### src/rtl/pc_unit.sv
`default_nettype none
// ============================================================================
// Module      : pc_unit
// Description : Fetch-stage program counter with stall, branch load and a
//               circular return-address stack for call/return.
// Revision    : 1.0 - initial release
// ============================================================================

module pc_unit #(
    parameter int unsigned                ADDR_WIDTH = 64,
    parameter int unsigned                INC        = 4,
    parameter logic [ADDR_WIDTH-1:0]      RESET_VEC  = '0,
    parameter int unsigned                RAS_DEPTH  = 8
) (
    input  logic                  clk,
    input  logic                  rst,
    input  logic                  stall,
    input  logic                  branch_taken,
    input  logic [ADDR_WIDTH-1:0] branch_target,
    input  logic                  call,
    input  logic                  ret,
    output logic [ADDR_WIDTH-1:0] pc_out,
    output logic [ADDR_WIDTH-1:0] adder_out,
    output logic                  ras_empty,
    output logic                  ras_full,
    output logic                  ras_overflow,
    output logic                  ras_underflow
);

    localparam int unsigned c_PTR_W = (RAS_DEPTH > 1) ? $clog2(RAS_DEPTH) : 1;
    localparam int unsigned c_CNT_W = $clog2(RAS_DEPTH + 1);

    localparam logic [c_CNT_W-1:0]    c_CNT_FULL = c_CNT_W'(RAS_DEPTH);
    localparam logic [c_CNT_W-1:0]    c_CNT_ONE  = c_CNT_W'(1);
    localparam logic [c_PTR_W-1:0]    c_PTR_ONE  = c_PTR_W'(1);
    localparam logic [ADDR_WIDTH-1:0] c_INC      = ADDR_WIDTH'(INC);

    // Architectural state
    logic [ADDR_WIDTH-1:0] pc_q,  pc_d;
    logic [c_CNT_W-1:0]    cnt_q, cnt_d;
    logic [c_PTR_W-1:0]    ptr_q, ptr_d;
    logic                  ovf_q, ovf_d;
    logic                  unf_q, unf_d;

    // Stack storage; contents are meaningless until pushed, so no reset
    logic [ADDR_WIDTH-1:0] ras_mem_q [RAS_DEPTH];

    logic [ADDR_WIDTH-1:0] w_adder;
    logic [c_PTR_W-1:0]    w_top_idx;
    logic                  w_push;
    logic                  w_cnt_zero;
    logic                  w_cnt_full;

    assign w_adder    = pc_q + c_INC;
    assign w_cnt_zero = (cnt_q == '0);
    assign w_cnt_full = (cnt_q == c_CNT_FULL);

    // ptr_q names the next free slot; once full it also names the oldest
    // entry, so an overflowing push overwrites exactly that one.
    assign w_top_idx  = ptr_q - c_PTR_ONE;

    always_comb begin
        pc_d   = pc_q;
        cnt_d  = cnt_q;
        ptr_d  = ptr_q;
        ovf_d  = ovf_q;
        unf_d  = unf_q;
        w_push = 1'b0;

        if (stall) begin
            pc_d = pc_q;
        end else if (ret) begin
            if (!w_cnt_zero) begin
                pc_d  = ras_mem_q[w_top_idx];
                ptr_d = w_top_idx;
                cnt_d = cnt_q - c_CNT_ONE;
            end else begin
                pc_d  = w_adder;
                unf_d = 1'b1;
            end
        end else if (call) begin
            w_push = 1'b1;
            pc_d   = branch_target;
            ptr_d  = ptr_q + c_PTR_ONE;
            if (w_cnt_full) begin
                ovf_d = 1'b1;
            end else begin
                cnt_d = cnt_q + c_CNT_ONE;
            end
        end else if (branch_taken) begin
            pc_d = branch_target;
        end else begin
            pc_d = w_adder;
        end
    end

    always_ff @(posedge clk or posedge rst) begin
        if (rst) begin
            pc_q  <= RESET_VEC;
            cnt_q <= '0;
            ptr_q <= '0;
            ovf_q <= 1'b0;
            unf_q <= 1'b0;
        end else begin
            pc_q  <= pc_d;
            cnt_q <= cnt_d;
            ptr_q <= ptr_d;
            ovf_q <= ovf_d;
            unf_q <= unf_d;
        end
    end

    always_ff @(posedge clk) begin
        if (w_push && !rst) begin
            ras_mem_q[ptr_q] <= w_adder;
        end
    end

    assign pc_out        = pc_q;
    assign adder_out     = w_adder;
    assign ras_empty     = w_cnt_zero;
    assign ras_full      = w_cnt_full;
    assign ras_overflow  = ovf_q;
    assign ras_underflow = unf_q;

endmodule

`default_nettype wire

### config.mk
export PLATFORM = asap7
export DESIGN_NAME = pc_unit
export DESIGN_NICKNAME = d
export VERILOG_FILES = /design/src/rtl/pc_unit.sv
export SDC_FILE = /design/constraint.sdc
export NUM_CORES = 1
export LEC_CHECK = 0
export ABC_AREA = 1
export BUFFER_PORTS_ARGS = -buffer_cell BUFx2_ASAP7_75t_R
export CORE_ASPECT_RATIO = 1.2
export CORE_MARGIN = 0.75
export CORE_UTILIZATION = 35
export CORNER = TC
export CTS_CLUSTER_SIZE = 28
export DETAILED_ROUTE_END_ITERATION = 8
export PLACE_DENSITY_LB_ADDON = 0.15
export SYNTH_ARGS = -nofsm -noshare
export SYNTH_HDL_FRONTEND = slang
export SYNTH_SLANG_ARGS = --single-unit
### constraint.sdc
# times in ps, capacitances in fF
create_clock -name clk -period 1700 [get_ports clk]
set_input_delay 340 -clock clk [delete_from_list [all_inputs] [get_ports clk]]
set_output_delay 340 -clock clk [all_outputs]
set_load 2 [all_outputs]
### asap7_excerpts/config.mk
# Some lines of asap7/config.mk
# The design's config.mk overrides what is set with ?=.
export DONT_USE_CELLS          = *x1p*_ASAP7* *xp*_ASAP7*
export DONT_USE_CELLS          += SDF* ICG*
export IO_PLACER_H             ?= M4
export IO_PLACER_V             ?= M5
export MIN_ROUTING_LAYER       ?= M2
export MIN_CLK_ROUTING_LAYER   ?= M4
export MAX_ROUTING_LAYER       ?= M7
### asap7_excerpts/tech.lef
# Some lines of asap7/lef/asap7_tech_1x_201209.lef
LAYER M2
  TYPE ROUTING ;
  DIRECTION HORIZONTAL ;
  WIDTH 0.018 ;
  PITCH 0.045 0.036 ;
END M2
LAYER M3
  TYPE ROUTING ;
  DIRECTION VERTICAL ;
  PITCH 0.036 ;
  WIDTH 0.018 ;
END M3
LAYER M4
  TYPE ROUTING ;
  DIRECTION HORIZONTAL ;
  PITCH 0.048 ;
  WIDTH 0.024 ;
END M4
LAYER M5
  TYPE ROUTING ;
  DIRECTION VERTICAL ;
  PITCH 0.048 ;
  WIDTH 0.024 ;
END M5
LAYER M6
  TYPE ROUTING ;
  DIRECTION HORIZONTAL ;
  PITCH 0.064 ;
  WIDTH 0.032 ;
END M6
LAYER M7
  TYPE ROUTING ;
  DIRECTION VERTICAL ;
  PITCH 0.064 ;
  WIDTH 0.032 ;
  TYPE ROUTING ;
  DIRECTION VERTICAL ;
END M7
# Some lines of asap7/lef/asap7sc7p5t_28_R_1x_220121a.lef
SITE asap7sc7p5t
  CLASS CORE ;
  SIZE 0.054 BY 0.270 ;
END asap7sc7p5t
### asap7_excerpts/setRC.tcl
# Some lines of asap7/setRC.tcl
# Resistance in kohm and capacitance in fF, per um of wire. Final timing uses extracted values instead.
set_layer_rc -layer M2 -resistance 4.62311E-02 -capacitance 1.84542E-01
set_layer_rc -layer M3 -resistance 3.63251E-02 -capacitance 1.53955E-01
set_layer_rc -layer M4 -resistance 2.03083E-02 -capacitance 1.89434E-01
set_layer_rc -layer M5 -resistance 1.93005E-02 -capacitance 1.71593E-01
set_layer_rc -layer M6 -resistance 1.18619E-02 -capacitance 1.76146E-01
set_layer_rc -layer M7 -resistance 1.25311E-02 -capacitance 1.47030E-01
set_wire_rc -signal -resistance 3.23151E-02 -capacitance 1.73323E-01
set_wire_rc -clock -resistance 5.13971E-02 -capacitance 1.44549E-01
### asap7_excerpts/cells.lib
/* Excerpt of the cell library that the flow read, with its values unchanged. It holds, for a
   selection of cell families, the type with the most instances after synthesis of run 1. It also
   covers part of the worst setup path after synthesis of run 1. Some of that path's arcs have their
   delay table, with only the index points near the path's slews and loads. Of an arc's conditions,
   only those that set its delay on the path are kept. Units and nominal conditions, the same in
   each file, are given once. Everything else is left out. */
/* asap7/lib/NLDM/asap7sc7p5t_AO_RVT_TT_nldm_211120.lib.gz */
library (asap7sc7p5t_AO_RVT_TT_nldm_211120) {
  delay_model : table_lookup;
  capacitive_load_unit (1,ff);
  leakage_power_unit : "1pW";
  time_unit : "1ps";
  voltage_unit : "1V";
  nom_temperature : 25;
  nom_voltage : 0.7;
  operating_conditions (PVT_0P7V_25C) {
    process : 1;
    temperature : 25;
    voltage : 0.7;
  }
  cell (AO21x1_ASAP7_75t_R) {
    area : 0.08748;
    leakage_power () {
      value : 121.333;
    }
    pin (Y) {
      direction : output;
      function : "(A1 * A2) + (B)";
    }
    pin (A1) {
      direction : input;
      capacitance : 0.556025;
    }
    pin (A2) {
      direction : input;
      capacitance : 0.57002;
    }
    pin (B) {
      direction : input;
      capacitance : 0.570737;
    }
  }
}
/* asap7/lib/NLDM/asap7sc7p5t_INVBUF_RVT_TT_nldm_220122.lib.gz */
library (asap7sc7p5t_INVBUF_RVT_TT_nldm_211120) {
  lu_table_template (delay_template_7x7_x1) {
    variable_1 : input_net_transition;
    variable_2 : total_output_net_capacitance;
  }
  cell (BUFx3_ASAP7_75t_R) {
    area : 0.08748;
    pin (Y) {
      direction : output;
      function : "A";
      timing () {
        related_pin : "A";
        timing_sense : positive_unate;
        timing_type : combinational;
        cell_rise (delay_template_7x7_x1) {
          index_1 ("10, 20");
          index_2 ("2.88, 5.76, 11.52");
          values ( \
            "19.5031, 23.7218, 31.6066", \
            "22.7706, 26.961, 34.7612" \
          );
        }
      }
    }
    pin (A) {
      direction : input;
      capacitance : 0.62959;
    }
  }
  cell (INVx1_ASAP7_75t_R) {
    area : 0.04374;
    leakage_power () {
      value : 51.1588;
    }
    pin (Y) {
      direction : output;
      function : "!A";
      timing () {
        related_pin : "A";
        timing_sense : negative_unate;
        timing_type : combinational;
        cell_rise (delay_template_7x7_x1) {
          index_1 ("5, 10, 20");
          index_2 ("11.52, 23.04, 46.08");
          values ( \
            "49.6911, 95.0852, 185.841", \
            "51.4415, 96.774, 187.526", \
            "55.0418, 100.506, 191.151" \
          );
        }
      }
    }
    pin (A) {
      direction : input;
      capacitance : 0.619928;
    }
  }
}
/* asap7/lib/NLDM/asap7sc7p5t_OA_RVT_TT_nldm_211120.lib.gz */
library (asap7sc7p5t_OA_RVT_TT_nldm_211120) {
  lu_table_template (delay_template_7x7_x1) {
    variable_1 : input_net_transition;
    variable_2 : total_output_net_capacitance;
  }
  cell (OAI21x1_ASAP7_75t_R) {
    area : 0.11664;
    pin (Y) {
      direction : output;
      function : "(!A1 * !A2) + (!B)";
      timing () {
        related_pin : "B";
        timing_sense : negative_unate;
        timing_type : combinational;
        when : "(!A1 * A2)";
        cell_rise (delay_template_7x7_x1) {
          index_1 ("20, 40");
          index_2 ("0.72, 1.44, 2.88");
          values ( \
            "10.0604, 12.2765, 15.8883", \
            "13.3827, 16.5399, 21.5145" \
          );
        }
        cell_fall (delay_template_7x7_x1) {
          index_1 ("20, 40, 80");
          index_2 ("0.72, 1.44");
          values ( \
            "12.418, 15.0063", \
            "15.9785, 19.4435", \
            "20.6534, 25.3402" \
          );
        }
      }
    }
    pin (A1) {
      direction : input;
      capacitance : 1.1124;
    }
    pin (A2) {
      direction : input;
      capacitance : 0.952497;
    }
    pin (B) {
      direction : input;
      capacitance : 1.25069;
    }
  }
}
/* asap7/lib/NLDM/asap7sc7p5t_SEQ_RVT_TT_nldm_220123.lib */
library (asap7sc7p5t_SEQ_RVT_TT_nldm_220123) {
  cell (DFFHQNx1_ASAP7_75t_R) {
    area : 0.2916;
    leakage_power () {
      value : 229.737;
    }
    pin (QN) {
      direction : output;
      function : "IQN";
    }
    pin (CLK) {
      direction : input;
      capacitance : 0.474736;
    }
    pin (D) {
      direction : input;
      capacitance : 0.558822;
    }
    ff (IQN,IQNN) {
      clocked_on : "CLK";
      next_state : "!D";
    }
  }
}
/* asap7/lib/NLDM/asap7sc7p5t_SIMPLE_RVT_TT_nldm_211120.lib.gz */
library (asap7sc7p5t_SIMPLE_RVT_TT_nldm_211120) {
  lu_table_template (delay_template_7x7_x1) {
    variable_1 : input_net_transition;
    variable_2 : total_output_net_capacitance;
  }
  cell (AND3x1_ASAP7_75t_R) {
    area : 0.08748;
    pin (Y) {
      direction : output;
      function : "(A * B * C)";
      timing () {
        related_pin : "A";
        timing_sense : positive_unate;
        timing_type : combinational;
        cell_rise (delay_template_7x7_x1) {
          index_1 ("40, 80");
          index_2 ("0.72, 1.44");
          values ( \
            "30.938, 34.7693", \
            "37.527, 41.366" \
          );
        }
      }
    }
    pin (A) {
      direction : input;
      capacitance : 0.589755;
    }
    pin (B) {
      direction : input;
      capacitance : 0.553015;
    }
    pin (C) {
      direction : input;
      capacitance : 0.55229;
    }
  }
  cell (NOR2x1_ASAP7_75t_R) {
    area : 0.08748;
    leakage_power () {
      value : 82.0628;
    }
    pin (Y) {
      direction : output;
      function : "(!A * !B)";
    }
    pin (A) {
      direction : input;
      capacitance : 1.00136;
    }
    pin (B) {
      direction : input;
      capacitance : 1.01718;
    }
  }
}
After elaboration in Yosys (flattened, before gate mapping)
Memories as Yosys holds them, arrays and structs flattened.
Index checks and enable logic that the tools add are counted.
{ "totals": {"mem_bits_rw": 512, "mem_count": 1, "output_inout_bits": 132, "register_bits": 73, "wordCells": 40} }
{ "op_classes": {"n_eq_ne": 3, "n_reduce_logical": 8, "bitwise_logic": 2, "muxes": 16, "n_addsub": 5} }
{ "mem_list": {"columns": ["memory", "words", "word_bits", "rd", "rd_ports_with_merged_regs", "wr", "line_no", "source"], "rows": [
  ["ras_mem_q", 8, 64, 1, 0, 1, "46", "logic [ADDR_WIDTH-1:0] ras_mem_q [RAS_DEPTH];"]
]} }
{ "op_table": {"columns": ["operator", "count"], "rows": [
  ["$mux W64", 4],
  ["$add A64 B3 Y64 const B", 1],
  ["$mux W4", 4],
  ["$mux W3", 3],
  ["$reduce_and A4 Y1", 2],
  ["$reduce_and A3 Y1", 2],
  ["$mux W1", 5],
  ["$add A4 B1 Y4 const B", 1],
  ["$eq A4 B4 Y1 const B", 1],
  ["$logic_not A4 Y1", 1],
  ["$ne A2 B2 Y1 const B", 2],
  ["$sub A4 B1 Y4 const B", 1],
  ["$add A3 B1 Y3 const B", 1],
  ["$sub A3 B1 Y3 const B", 1],
  ["$not A1 Y1", 2],
  ["$reduce_bool A2 Y1", 1],
  ["$logic_and A1 B1 Y1", 1],
  ["$logic_not A1 Y1", 1]
]} }

Depth between registers and ports, before layout
Gate-level depths: netlist of run 1.
{ "depth": {"ltp_word": 6, "mapped_depth": 10, "ltp_nobuf": 9} }

Worst setup path after synthesis of run 1
OpenSTA, ideal clock, no wires.
{ "synth_timing": {"path_kind": "input to register", "from": "input port rst", "to": "memory ras_mem_q[0][36]", "t_arrival_ps": 788.3, "path_stages": 7, "setup_slack_ps": 890.3, "path_cell_list": "INVx1 > AND4x1 > AND3x1 > BUFx3 > BUFx2 > OAI21x1 > OAI21x1"} }
{ "synth_between": {"elab_chain_len": 4} }
{ "synth_lines": {"columns": ["item", "line_no", "source"], "rows": [
  ["from (decl)", "16", "input logic rst,"],
  ["$logic_not A1 Y1", "114", "if (w_push && !rst) begin"],
  ["$logic_and A1 B1 Y1", "114", null],
  ["$mux W1", "114", null],
  ["$mux W1 (implied by the code)", "115", "ras_mem_q[ptr_q] <= w_adder;"],
  ["to (decl)", "46", null]
]} }
No other way between the ends.

Worst setup path after layout of run 1
{ "layout_timing": {"from": "register pc_q[2], in the netlist pc_out[2]", "to": "output port adder_out[53]"} }
{ "layout_between": {"elab_chain_len": 1} }
{ "layout_lines": {"columns": ["item", "line_no", "source"], "rows": [
  ["from (decl)", "39", "logic [ADDR_WIDTH-1:0] pc_q, pc_d;"],
  ["from (signal assigned)", "105", "pc_q <= pc_d;"],
  ["$add A64 B3 Y64", "54", "assign w_adder = pc_q + c_INC;"],
  ["to (decl)", "23", "output logic [ADDR_WIDTH-1:0] adder_out,"]
]} }
No other way between the ends.

Use of the excerpt's cells after synthesis of run 1
{ "synth_cell_usage": {"columns": ["cell", "count", "total_area_um2"], "rows": [
  ["NOR2x1", 711, 62.198],
  ["DFFHQNx1", 512, 149.299],
  ["AO21x1", 442, 38.666],
  ["INVx1", 399, 17.452],
  ["BUFx3", 65, 5.686],
  ["OAI21x1", 56, 6.532],
  ["AND3x1", 10, 0.875],
  ["types not in the excerpt (32)", 1345, 164.739],
  ["total", 3540, 445.448]
]} }

Cell delays on the worst setup path before layout of run 1
OpenSTA, ideal clock, no wires.
{ "synth_path_start": {"path_kind": "input to register", "input_arrival_ps": 340.0} }
{ "synth_arcs": {"columns": ["cell", "pins", "edge_in_out", "input_transition_ps", "output_load_fF", "arc_delay_ps"], "rows": [
  ["INVx1", "A to Y", "fall to rise", 0.0, 54.55, 217.5],
  ["AND4x1", "C to Y", "rise to rise", 476.3, 4.71, 91.5],
  ["AND3x1", "A to Y", "rise to rise", 54.2, 1.16, 35.6],
  ["BUFx3", "A to Y", "rise to rise", 17.6, 9.21, 30.8],
  ["BUFx2", "A to Y", "rise to rise", 31.0, 10.08, 43.2],
  ["OAI21x1", "B to Y", "rise to fall", 47.7, 1.25, 19.6],
  ["OAI21x1", "B to Y", "fall to rise", 21.8, 0.56, 9.9]
]} }
{ "synth_capture": {"t_arrival_ps": 788.3, "required_time_ps": 1678.6, "setup_slack_ps": 890.3} }

==> run metrics, run 1 <==
layout cell share with drive strength beyond 1=13.5%; initial core utilization=35.2%; Rel. slew slack=6.33%; number of top-level pins=202; Fill cells=6381; fin nets=3721; Port Buf Inserts=201; via count=30300; Antenna diodes=0; Max Cap Viol=0; setup TNS=0 ps; total global-route track usage=10.0%; Detailed Route Iter0 Violations=566; Worst Hold End=ras_mem_q[7][36]$_DFFE_PP_; Max FO, Critical Path=14; clock-pin slew on the worst setup and hold paths=17 ps; Skew-Pair Late Insertion Delay=99 ps; pwr dens=4960 nW/um2; fmax=1110 MHz; Hold Crit Class=flip-flop to flip-flop; Die Y=40.6 um; Comb pwr share=47.2%; worst vdd ir=1850 uV; Vias/cell=7.51; RSZ-0062 raised after global routing=false; hpwl dp=7920 um; Non-Filler Instances=4037; Post-synth ARST share=12.5%; Slowest-stage cell, CP=DFFASRHQNx1; fin crit share=53.1%; mapped cell area=445 um2; Hold Path Stages=1; Arrival @ worst endpoint=562 ps; Post-Route Utilization=37.5%; Most common cell on crit path=NAND2x1; final hold violation count=0; largest net degree at the start of global routing=92; Final Critical Period=902 ps; leakage=346 nW; RR Startpoint=ptr_q[0]$_DFFE_PP0P_; Core ar.=1260 um2; Worst setup SP type=flip-flop; CTS Buf Count=35; Int Pwr=0.00140 W; Least-Margin Pin Slew=300 ps; Post-CTS Setup Inserts=0; remaining antenna violation count after routing=0; clock sinks=585; GP Congestion=0.577; router iterations before antenna repair=4; TritonCTS clock tree=built; Pins Over Slew Limit=0; Cell Rows=144; status=finished, final reports clean; Area Growth Syn to Fin=6.46%; DP Cell Count=3974; hold buffer count at CTS=0; synth unique cells=39; wire per inst=2.92 um; Switching Fraction=40.4%; most frequent cells in the layout=711 x NOR2x1, 512 x DFFHQNx1, 442 x AO21x1, 397 x INVx1, 309 x AOI21x1; first-pass GRT wire length=16900 um; DR DRC count=0; syn avg cell area=0.126 um2; Setup violations, final=0; CTS Root Cell=BUFx8; vias in the first global route=26400; Clk network pwr share=13.9%; Die ar.=1380 um2; Chip Width=34.1 um; pre-CTS setup slack=844 ps; most common cell after layout, fill and taps aside=NOR2x1; Yosys reg bits=585; worst-path cell chain=NOR2x2 -> NAND2x1 -> NOR2x1 -> NAND2x1 -> INVx1 -> NAND2x1 -> OAI21x1 -> NAND2x2 -> INVx1 -> BUFx2; WL final=11800 um; clock skew=11.3 ps; yosys warns=1; CTS Buffer Depth=3; worst min-delay path startpoint=ras_mem_q[7][36]$_DFFE_PP_; CP Class=flip-flop to primary output; post-CTS sizing=0; grt ovf=0; Worst Setup End Kind=primary output; Seq pwr share=38.8%; Required @ worst endpoint=1360 ps; Switch Pwr=0.000952 W; Design Power=0.00235 W; R2R cell count=10; H-tree level count=2; Reg2Reg Setup Slack=1066 ps; FF-to-FF End=ras_mem_q[6][36]$_DFFE_PP_; post-synthesis cell count=3540; Crit path largest cell delay=118 ps; predominant post-synthesis flop cell=DFFHQNx1; final setup margin=798 ps; Seq/Total Area, Yosys=39.7%
worst max path at each step:
| stage | startpoint | endpoint | slack [ps] |
|---|---|---|---|
| 6_report | pc_out[2]$_DFFE_PP0N_ | adder_out[53] | 798 |
| 2_1_floorplan | rst | ras_mem_q[0][36]$_DFFE_PP_ | 890 |
| 5_1_grt | pc_out[2]$_DFFE_PP0N_ | adder_out[53] | 766 |
| 3_3_place_gp | stall | ras_mem_q[3][30]$_DFFE_PP_ | 851 |
| 4_1_cts | pc_out[2]$_DFFE_PP0N_ | adder_out[53] | 789 |
| 3_5_place_dp | stall | ras_mem_q[3][33]$_DFFE_PP_ | 844 |
critical path: cells and delay by family, from the launching register on:
kind	cells	cell delay, ps
compound gates	1	25
buf+inv	3	90
flops	1	118
simple gates	6	224
synthesized netlist by cell type, drive strengths merged, types with 4 or more instances:
cell	n	share of area, %
AOI221	4	0.18
AOI21	309	8.1
AND4	21	0.48
NAND2	199	4.1
AOI22	8	0.26
AO21	442	8.7
XOR2	45	1.6
NAND3	31	1.1
AO221	4	0.13
DFFHQN	512	34
NOR2	722	14
AO22	134	3.9
OA21	4	0.092
AND3	10	0.20
AND2	104	2.0
OR2	4	0.079
NOR3	4	0.14
OAI22	67	2.2
OR3	130	2.6
BUF	238	4.2
INV	407	4.0
DFFASRHQN	73	6.2
OAI21	56	1.5
cell type report:
type	instances	area, um2	share of cell area, %
inverters	407	18.0	3.80
repair buffers	239	18.7	3.94
well taps	361	10.5	2.22
multi-input cells	2309	232	48.9
tie cells	73	3.19	0.673
clock buffers	55	14.2	3.00
clock inverters	8	0.831	0.175
flip-flops and latches	585	177	37.3
flip-flops by register name, summed over array words and instances (netlist names):
name,flops
ras_underflow,1
pc_out,64
ras_mem_q,512
cnt_q,4
ras_overflow,1
ptr_q,3
logic make-up after synthesis:
kind of cell             count (synthesis)  share of synthesized area, %
AO/OA/AOI/OAI                         1033                          25.2
flip-flops                             585                          39.7
other                                    1                       0.00982
adder cells (fa/ha/maj)                  1                        0.0458
buffers and inverters                  645                          8.23
AND/OR/NAND/NOR                       1228                          25.1
XOR/XNOR                                47                          1.69
metrics by stage:
step | area, um2 | hold slack [ps]
2_1_floorplan | 449 | 50.3
3_3_place_gp | 459 | 52.0
3_5_place_dp | 459 | 52.3
4_1_cts | 474 | 52.3
5_1_grt | 474 | 53.7
6_report | 474 | 52.0
per-layer routing:
layer	up-vias	share of wire, %	global-route usage [%]	wire, um
M1	11600	-	-	-
M6	0	0	0	0
M5	0	1.3	1.09	151
M3	1219	47	19.6	5520
M2	17300	45	25.9	5330
M4	132	6.5	2.08	770
M7	-	0	0	0
power groups by stage:
stage,Combinational (W),Clock [W],Sequential [W]
after floorplan,0.000950,0,0.000898
after global placement,0.00111,0,0.000930
after detailed placement,0.00111,0,0.000929
after CTS,0.00112,0.000333,0.000915
after global routing,0.00118,0.000344,0.000926
final,0.00111,0.000328,0.000914
Power figures use the tool's default switching activity.
==> inputs of run 2 (changes only) <==
--- a/config.mk
+++ b/config.mk
@@ -5,7 +5,7 @@
 export SDC_FILE = /design/constraint.sdc
 export NUM_CORES = 1
 export LEC_CHECK = 0
-export ABC_AREA = 1
+export ABC_AREA = 0
 export BUFFER_PORTS_ARGS = -buffer_cell BUFx2_ASAP7_75t_R
 export CORE_ASPECT_RATIO = 1.2
 export CORE_MARGIN = 0.75
==> constraint.sdc (replaced) <==
# times in ps, capacitances in fF
create_clock -name clk -period 855 [get_ports clk]
set_input_delay 171 -clock clk [delete_from_list [all_inputs] [get_ports clk]]
set_output_delay 171 -clock clk [all_outputs]
set_load 2 [all_outputs]
==> run 2 against run 1 <==
Effect of this change:
- sequential share of layout area rose by 1.8 points
- first-iteration DRC count up 35%
- design area shrank 4.7%
- routed wire length shrank 0.36%
- die area down 4.9%
- clock-buffer cell count rose by 1
- synthesized area decreased by 5.1%
- worst setup slack worse by 720 ps
- via count fell by 0.31%
- critical path depth is 4 lower
- largest power group unchanged
==> run metrics, run 2 <==
layout cell share with drive strength beyond 1=28.3%; R2R cell count=7; grt ovf=0; synth unique cells=40; hpwl dp=6890 um; Post-CTS Setup Inserts=0; share of Yosys cell area claimed by the top area cell type=35.3%; fin crit share=90.5%; worst min-delay path startpoint=ras_mem_q[2][5]$_DFFE_PP_; Max FO, Critical Path=17; Max Cap Viol=0; most common cell after layout, fill and taps aside=AO21x1; Setup violations, final=0; largest net degree at the start of global routing=129; pwr dens=10100 nW/um2; DP Cell Count=3775; Detailed Route Iter0 Violations=763; Adder-Cell Fraction of Synth Area=0.0483%; Die ar.=1320 um2; Area after DPL=436 um2; clock skew=10.3 ps; Cell Rows=140; Hold Crit Class=flip-flop to flip-flop; Chip Width=33.2 um; Worst Hold End=ras_mem_q[2][5]$_DFFE_PP_; final setup margin=81.5 ps; hold buffer count at CTS=0; Vias/cell=7.87; Synth area leader=DFFHQNx1; mapped cell area=423 um2; yosys warns=1; Worst Setup End Kind=primary output; Pins Over Slew Limit=0; first-pass GRT wire length=16600 um; CTS Root Cell=BUFx8; wire per inst=3.06 um; Arrival @ worst endpoint=602 ps; Skew-Pair Late Insertion Delay=98 ps; Post-synth ARST share=12.5%; via count=30200; CTS Buffer Depth=3; max reg flops=512; RSZ-0062 raised after global routing=false; syn avg cell area=0.125 um2; H-tree level count=2; router iterations before antenna repair=4; compound-cell area share of the yosys netlist=24.6%; largest family of logic cells by synthesized area=compound AO/OA/AOI/OAI gates; Core ar.=1200 um2; Seq/Total Area, Yosys=41.8%; Rel. slew slack=14.9%; clock-pin slew on the worst setup and hold paths=17 ps; post-CTS sizing=0; fin nets=3533; FF-to-FF End=pc_out[37]$_DFFE_PP0N_; leakage=370 nW; predominant post-synthesis flop cell=DFFHQNx1; post-synthesis simple-gate area fraction=23.3%; Fill cells=6125; clock sinks=585; WL final=11700 um; Non-Filler Instances=3839; Crit. Startpoint=pc_out[2]$_DFFE_PP0N_; Area Growth Syn to Fin=6.85%; Top reg by flops=ras_mem_q; final hold violation count=0; post-synthesis cell count=3376; Die Y=39.6 um; Reg2Reg Setup Slack=285 ps; TritonCTS clock tree=built; vias in the first global route=26300; Required @ worst endpoint=684 ps; remaining antenna violation count after routing=0; Hold Path Stages=2; worst vdd ir=2900 uV; DR DRC count=0; XOR/XNOR share of the synthesized area=2.17%; status=finished, final reports clean; number of top-level pins=202; CTS Buf Count=35; ranking of synthesized cells by area=DFFHQNx1 35%, AO21x1 12%, OA211x2 6.8%; total global-route track usage=10.3%; pre-CTS setup slack=182 ps; Final Critical Period=773 ps; Design Area, Final=452 um2; most frequent cells in the layout=573 x AO21x1, 512 x DFFHQNx1, 325 x INVx1, 295 x NOR2x1, 287 x NAND2x1; Least-Margin Pin Slew=272 ps; top cells by count, synth=573 x AO21x1, 512 x DFFHQNx1, 328 x INVx1; count leader, synth=AO21x1; fmax=1290 MHz; RR Startpoint=ptr_q[1]$_DFFE_PP0P_; setup TNS=0 ps; Yosys reg bits=585; Antenna diodes=0; Port Buf Inserts=201; GP Congestion=0.550; Worst setup SP type=flip-flop; CP Class=flip-flop to primary output; initial core utilization=35.3%
[run 2: cell types whose count changed in the layout (fill, tap and decap cells not counted), moves of 61 or more]
cell and delta:
AND2x2 +143, AO21x1 +131, AO22x1 -126, AOI21x1 -301, INVx1 -72, NAND2x1 +101, NOR2x1 -416, OA211x2 +246
OA21x2 +78, OAI22x1 -61
[run 2: per-stage QoR]
step | total power [W] | utilization [%] | hold WS, ps
CTS | 0.00456 | 37.7 | 65.1
global placement | 0.00392 | 36.4 | 64.5
global route | 0.00471 | 37.7 | 65.9
finish | 0.00454 | 37.7 | 64.7
detailed placement | 0.00392 | 36.4 | 64.5
floorplan | 0.00357 | - | 63.0
[run 2: metal layers]
| layer | track usage, % | routed length, um |
|---|---|---|
| M2 | 24.4 | 4840 |
| M3 | 22.6 | 6020 |
| M4 | 1.54 | 690 |
| M5 | 1.30 | 181 |
| M6 | 0 | 0 |
| M7 | 0 | 0 |
[run 2: worst max-delay path by stage]
stage / endpoint / slack [ps] / cells after the start
CTS: adder_out[59] / 75 / 6
global placement: adder_out[59] / 185 / 6
global route: adder_out[44] / 58 / 6
detailed placement: adder_out[59] / 182 / 6
floorplan: adder_out[61] / 345 / 7
finish: adder_out[44] / 82 / 6
[run 2: area by class of cell]
class	instances	area, um2	area share, %
Multi-Input combinational cell	2196	212	46.9
Sequential cell	585	177	39.2
Timing Repair Buffer	242	20.1	4.44
Inverter	329	14.5	3.20
Clock buffer	56	13.9	3.08
Tap cell	351	10.2	2.27
Tie cell	73	3.19	0.707
Clock inverter	7	1.05	0.232
[run 2: cell families (layout without fill, tap and decap cells)]
kind of cell / count (synthesis) / count (layout)
adder cells (fa/ha/maj): 1 / 1
other: 1 / 73
flip-flops: 585 / 585
AND/OR/NAND/NOR: 1111 / 1111
XOR/XNOR: 57 / 57
AO/OA/AOI/OAI: 1027 / 1027
buffers and inverters: 594 / 634
[run 2: worst max-delay path, cell delays in order (launching register included)]
cell	delay (ps)
DFFASRHQNx1	99
OR4x1	79
OR3x1	60
NOR3x1	96
AND4x1	74
XNOR2x2	54
BUFx2	29
[run 2: report_power, final]
group	leakage (nW)	internal, W	switching (W)
clock	22.1	0.000341	0.000304
combinational	219	0.00109	0.00105
sequential	129	0.00149	0.000266
==> inputs of run 3 (changes only) <==
--- a/config.mk
+++ b/config.mk
@@ -6,13 +6,14 @@
 export NUM_CORES = 1
 export LEC_CHECK = 0
 export ABC_AREA = 0
-export BUFFER_PORTS_ARGS = -buffer_cell BUFx2_ASAP7_75t_R
+export ABC_CLOCK_PERIOD_IN_PS = 855
 export CORE_ASPECT_RATIO = 1.2
 export CORE_MARGIN = 0.75
 export CORE_UTILIZATION = 35
 export CORNER = TC
 export CTS_CLUSTER_SIZE = 28
 export DETAILED_ROUTE_END_ITERATION = 8
+export DONT_BUFFER_PORTS = 1
 export PLACE_DENSITY_LB_ADDON = 0.15
 export SYNTH_ARGS = -nofsm -noshare
 export SYNTH_HDL_FRONTEND = slang
==> run 3 against run 2 <==
Effect of this change:
- the flow now finishes with violations (max-slew violations)
- clock-buffer cell count increased by 2
- core utilization fell by 1.3 points
- sequential share of layout area up 1.4 points
- sequential cell count stayed put
- sequential power hardly changed
- non-clock buffer count shrank 195
- via count down 0.31%
- combinational power is 5% lower
- clock skew decreased by 1.2 ps
- maximum frequency fell by 7.3%
- first-iteration DRC count fell by 7.2%
- worst hold slack better by 0.050 ps
- largest power group unchanged
==> run metrics, run 3 (synthesis results as in run 2) <==
WL final=12000 um; Setup violations, final=0; Non-Filler Instances=3644; final setup margin=20.5 ps; RR Startpoint=pc_out[2]$_DFFE_PP0N_; Post-CTS Setup Inserts=0; Die Y=39.6 um; Max FO, Critical Path=17; Die ar.=1320 um2; Pins Over Slew Limit=26; Area Growth Syn to Fin=3.23%; first-pass GRT wire length=17000 um; M2 wire length=4420 um; Reg2Reg Setup Slack=249 ps; Top reg by flops=ras_mem_q; Design Area, Final=437 um2; Hold Crit Class=flip-flop to flip-flop; Least-Margin Pin Slew=342 ps; final hold violation count=0; M3 global-route usage=23.4%; Arrival @ worst endpoint=664 ps; clock-pin slew on the worst setup and hold paths=17 ps; setup TNS=0 ps; Fill cells=5632; CTS Root Cell=BUFx8; Detailed Route Iter0 Violations=708; DR DRC count=0; number of top-level pins=202; grt ovf=0; TritonCTS clock tree=built; clock skew=9.11 ps; M4 wire length=1090 um; largest net degree at the start of global routing=121; wire per inst=3.29 um; Final Critical Period=835 ps; leakage=355 nW; status=finished, violations left; router iterations before antenna repair=4; Vias/cell=8.27; fin nets=3339; initial core utilization=35.3%; most frequent cells in the layout=573 x AO21x1, 512 x DFFHQNx1, 325 x INVx1, 295 x NOR2x1, 287 x NAND2x1; Crit. Startpoint=pc_out[2]$_DFFE_PP0N_; grt peak-use layer=M3; via count=30100; Slowest-stage cell, CP=NOR3x1; CP endpoint=adder_out[44]; RSZ-0062 raised after global routing=false; hpwl dp=7260 um; R2R cell count=6; wire length on M3=6150 um; hold buffer count at CTS=0; CTS Buffer Depth=3; vias in the first global route=27200; pwr dens=10100 nW/um2; Cell Rows=140; M2 usage=22.4%; worst-path cell chain=OR4x1 -> OR3x1 -> NOR3x1 -> AND4x1 -> XNOR2x2; Design Power=0.00442 W; Required @ worst endpoint=684 ps; GP Congestion=0.543; area of the multi-input gates=212 um2; Worst setup SP type=flip-flop; Core ar.=1200 um2; Port Buf Inserts=0; Skew-Pair Late Insertion Delay=98 ps; CP Class=flip-flop to primary output; fin crit share=97.6%; Area after DPL=422 um2; fmax=1200 MHz; FF-to-FF End=ras_mem_q[5][43]$_DFFE_PP_; clock sinks=585; H-tree level count=2; Seq. cell area=177 um2; total global-route track usage=10.6%; Rel. slew slack=-6.75%; Crit path largest cell delay=124 ps; CTS Buf Count=36; pre-CTS setup slack=133 ps; failing checks=max-slew violations; worst vdd ir=2610 uV; max reg flops=512; Chip Width=33.2 um; GR Layer Usage M4=3.44%; layout cell share with drive strength beyond 1=24.1%; Worst Setup End Kind=primary output; remaining antenna violation count after routing=0; most common cell after layout, fill and taps aside=AO21x1; DP Cell Count=3580; Max Cap Viol=0; Antenna diodes=0; post-CTS sizing=0
[run 3: cell count changes in the layout (fill, tap and decap cells not counted), moves of 2 or more]
cell | before | now
BUFx10 | 8 | 6
BUFx2 | 205 | 11
BUFx3 | 20 | 28
BUFx6f | 17 | 15
BUFx8 | 7 | 5
[run 3: worst min path at each step]
stage | start | endpoint | slack (ps) | depth (start not counted)
after CTS | ras_mem_q[6][31]$_DFFE_PP_ | ras_mem_q[6][31]$_DFFE_PP_ | 65 | 2
after detailed placement | ras_mem_q[6][31]$_DFFE_PP_ | ras_mem_q[6][31]$_DFFE_PP_ | 64 | 2
after floorplan | ras_mem_q[4][0]$_DFFE_PP_ | ras_mem_q[4][0]$_DFFE_PP_ | 63 | 2
after global routing | ras_mem_q[6][31]$_DFFE_PP_ | ras_mem_q[6][31]$_DFFE_PP_ | 66 | 2
final | ras_mem_q[6][31]$_DFFE_PP_ | ras_mem_q[6][31]$_DFFE_PP_ | 65 | 2
after global placement | ras_mem_q[6][25]$_DFFE_PP_ | ras_mem_q[6][25]$_DFFE_PP_ | 65 | 2
[run 3: layout make-up]
type | instances | area share [%]
Tap cell | 351 | 2.34
Clock inverter | 5 | 0.160
Sequential cell | 585 | 40.5
Inverter | 329 | 3.32
Multi-Input combinational cell | 2196 | 48.6
Timing Repair Buffer | 47 | 1.30
Tie cell | 73 | 0.731
Clock buffer | 58 | 3.06
[run 3: worst max-delay path: cells and delay by family (launching register included)]
kind	cells	cell delay (ps)
XOR/XNOR	1	56
AND/OR/NAND/NOR	4	370
flip-flops	1	110
[run 3: power by group]
group          switching (W)  leakage (nW)  total (W)  internal, W
logic                0.00103           205    0.00204      0.00101
registers           0.000272           129    0.00176      0.00149
clock network       0.000297          20.7   0.000618     0.000322
[run 3: per-layer routing]
metal  part of all wire, %  vias up
M1                       -    11000
M2                      37    17300
M3                      51     1593
M4                     9.1      194
M5                     2.6        0
M6                       0        0
M7                       0        -
[run 3: metrics by stage]
step	hold WS, ps	utilization, %
3_3_place_gp	64.5	35.2
2_1_floorplan	63.0	-
3_5_place_dp	64.5	35.2
6_report	64.7	36.4
4_1_cts	65.0	36.4
5_1_grt	66.1	36.4
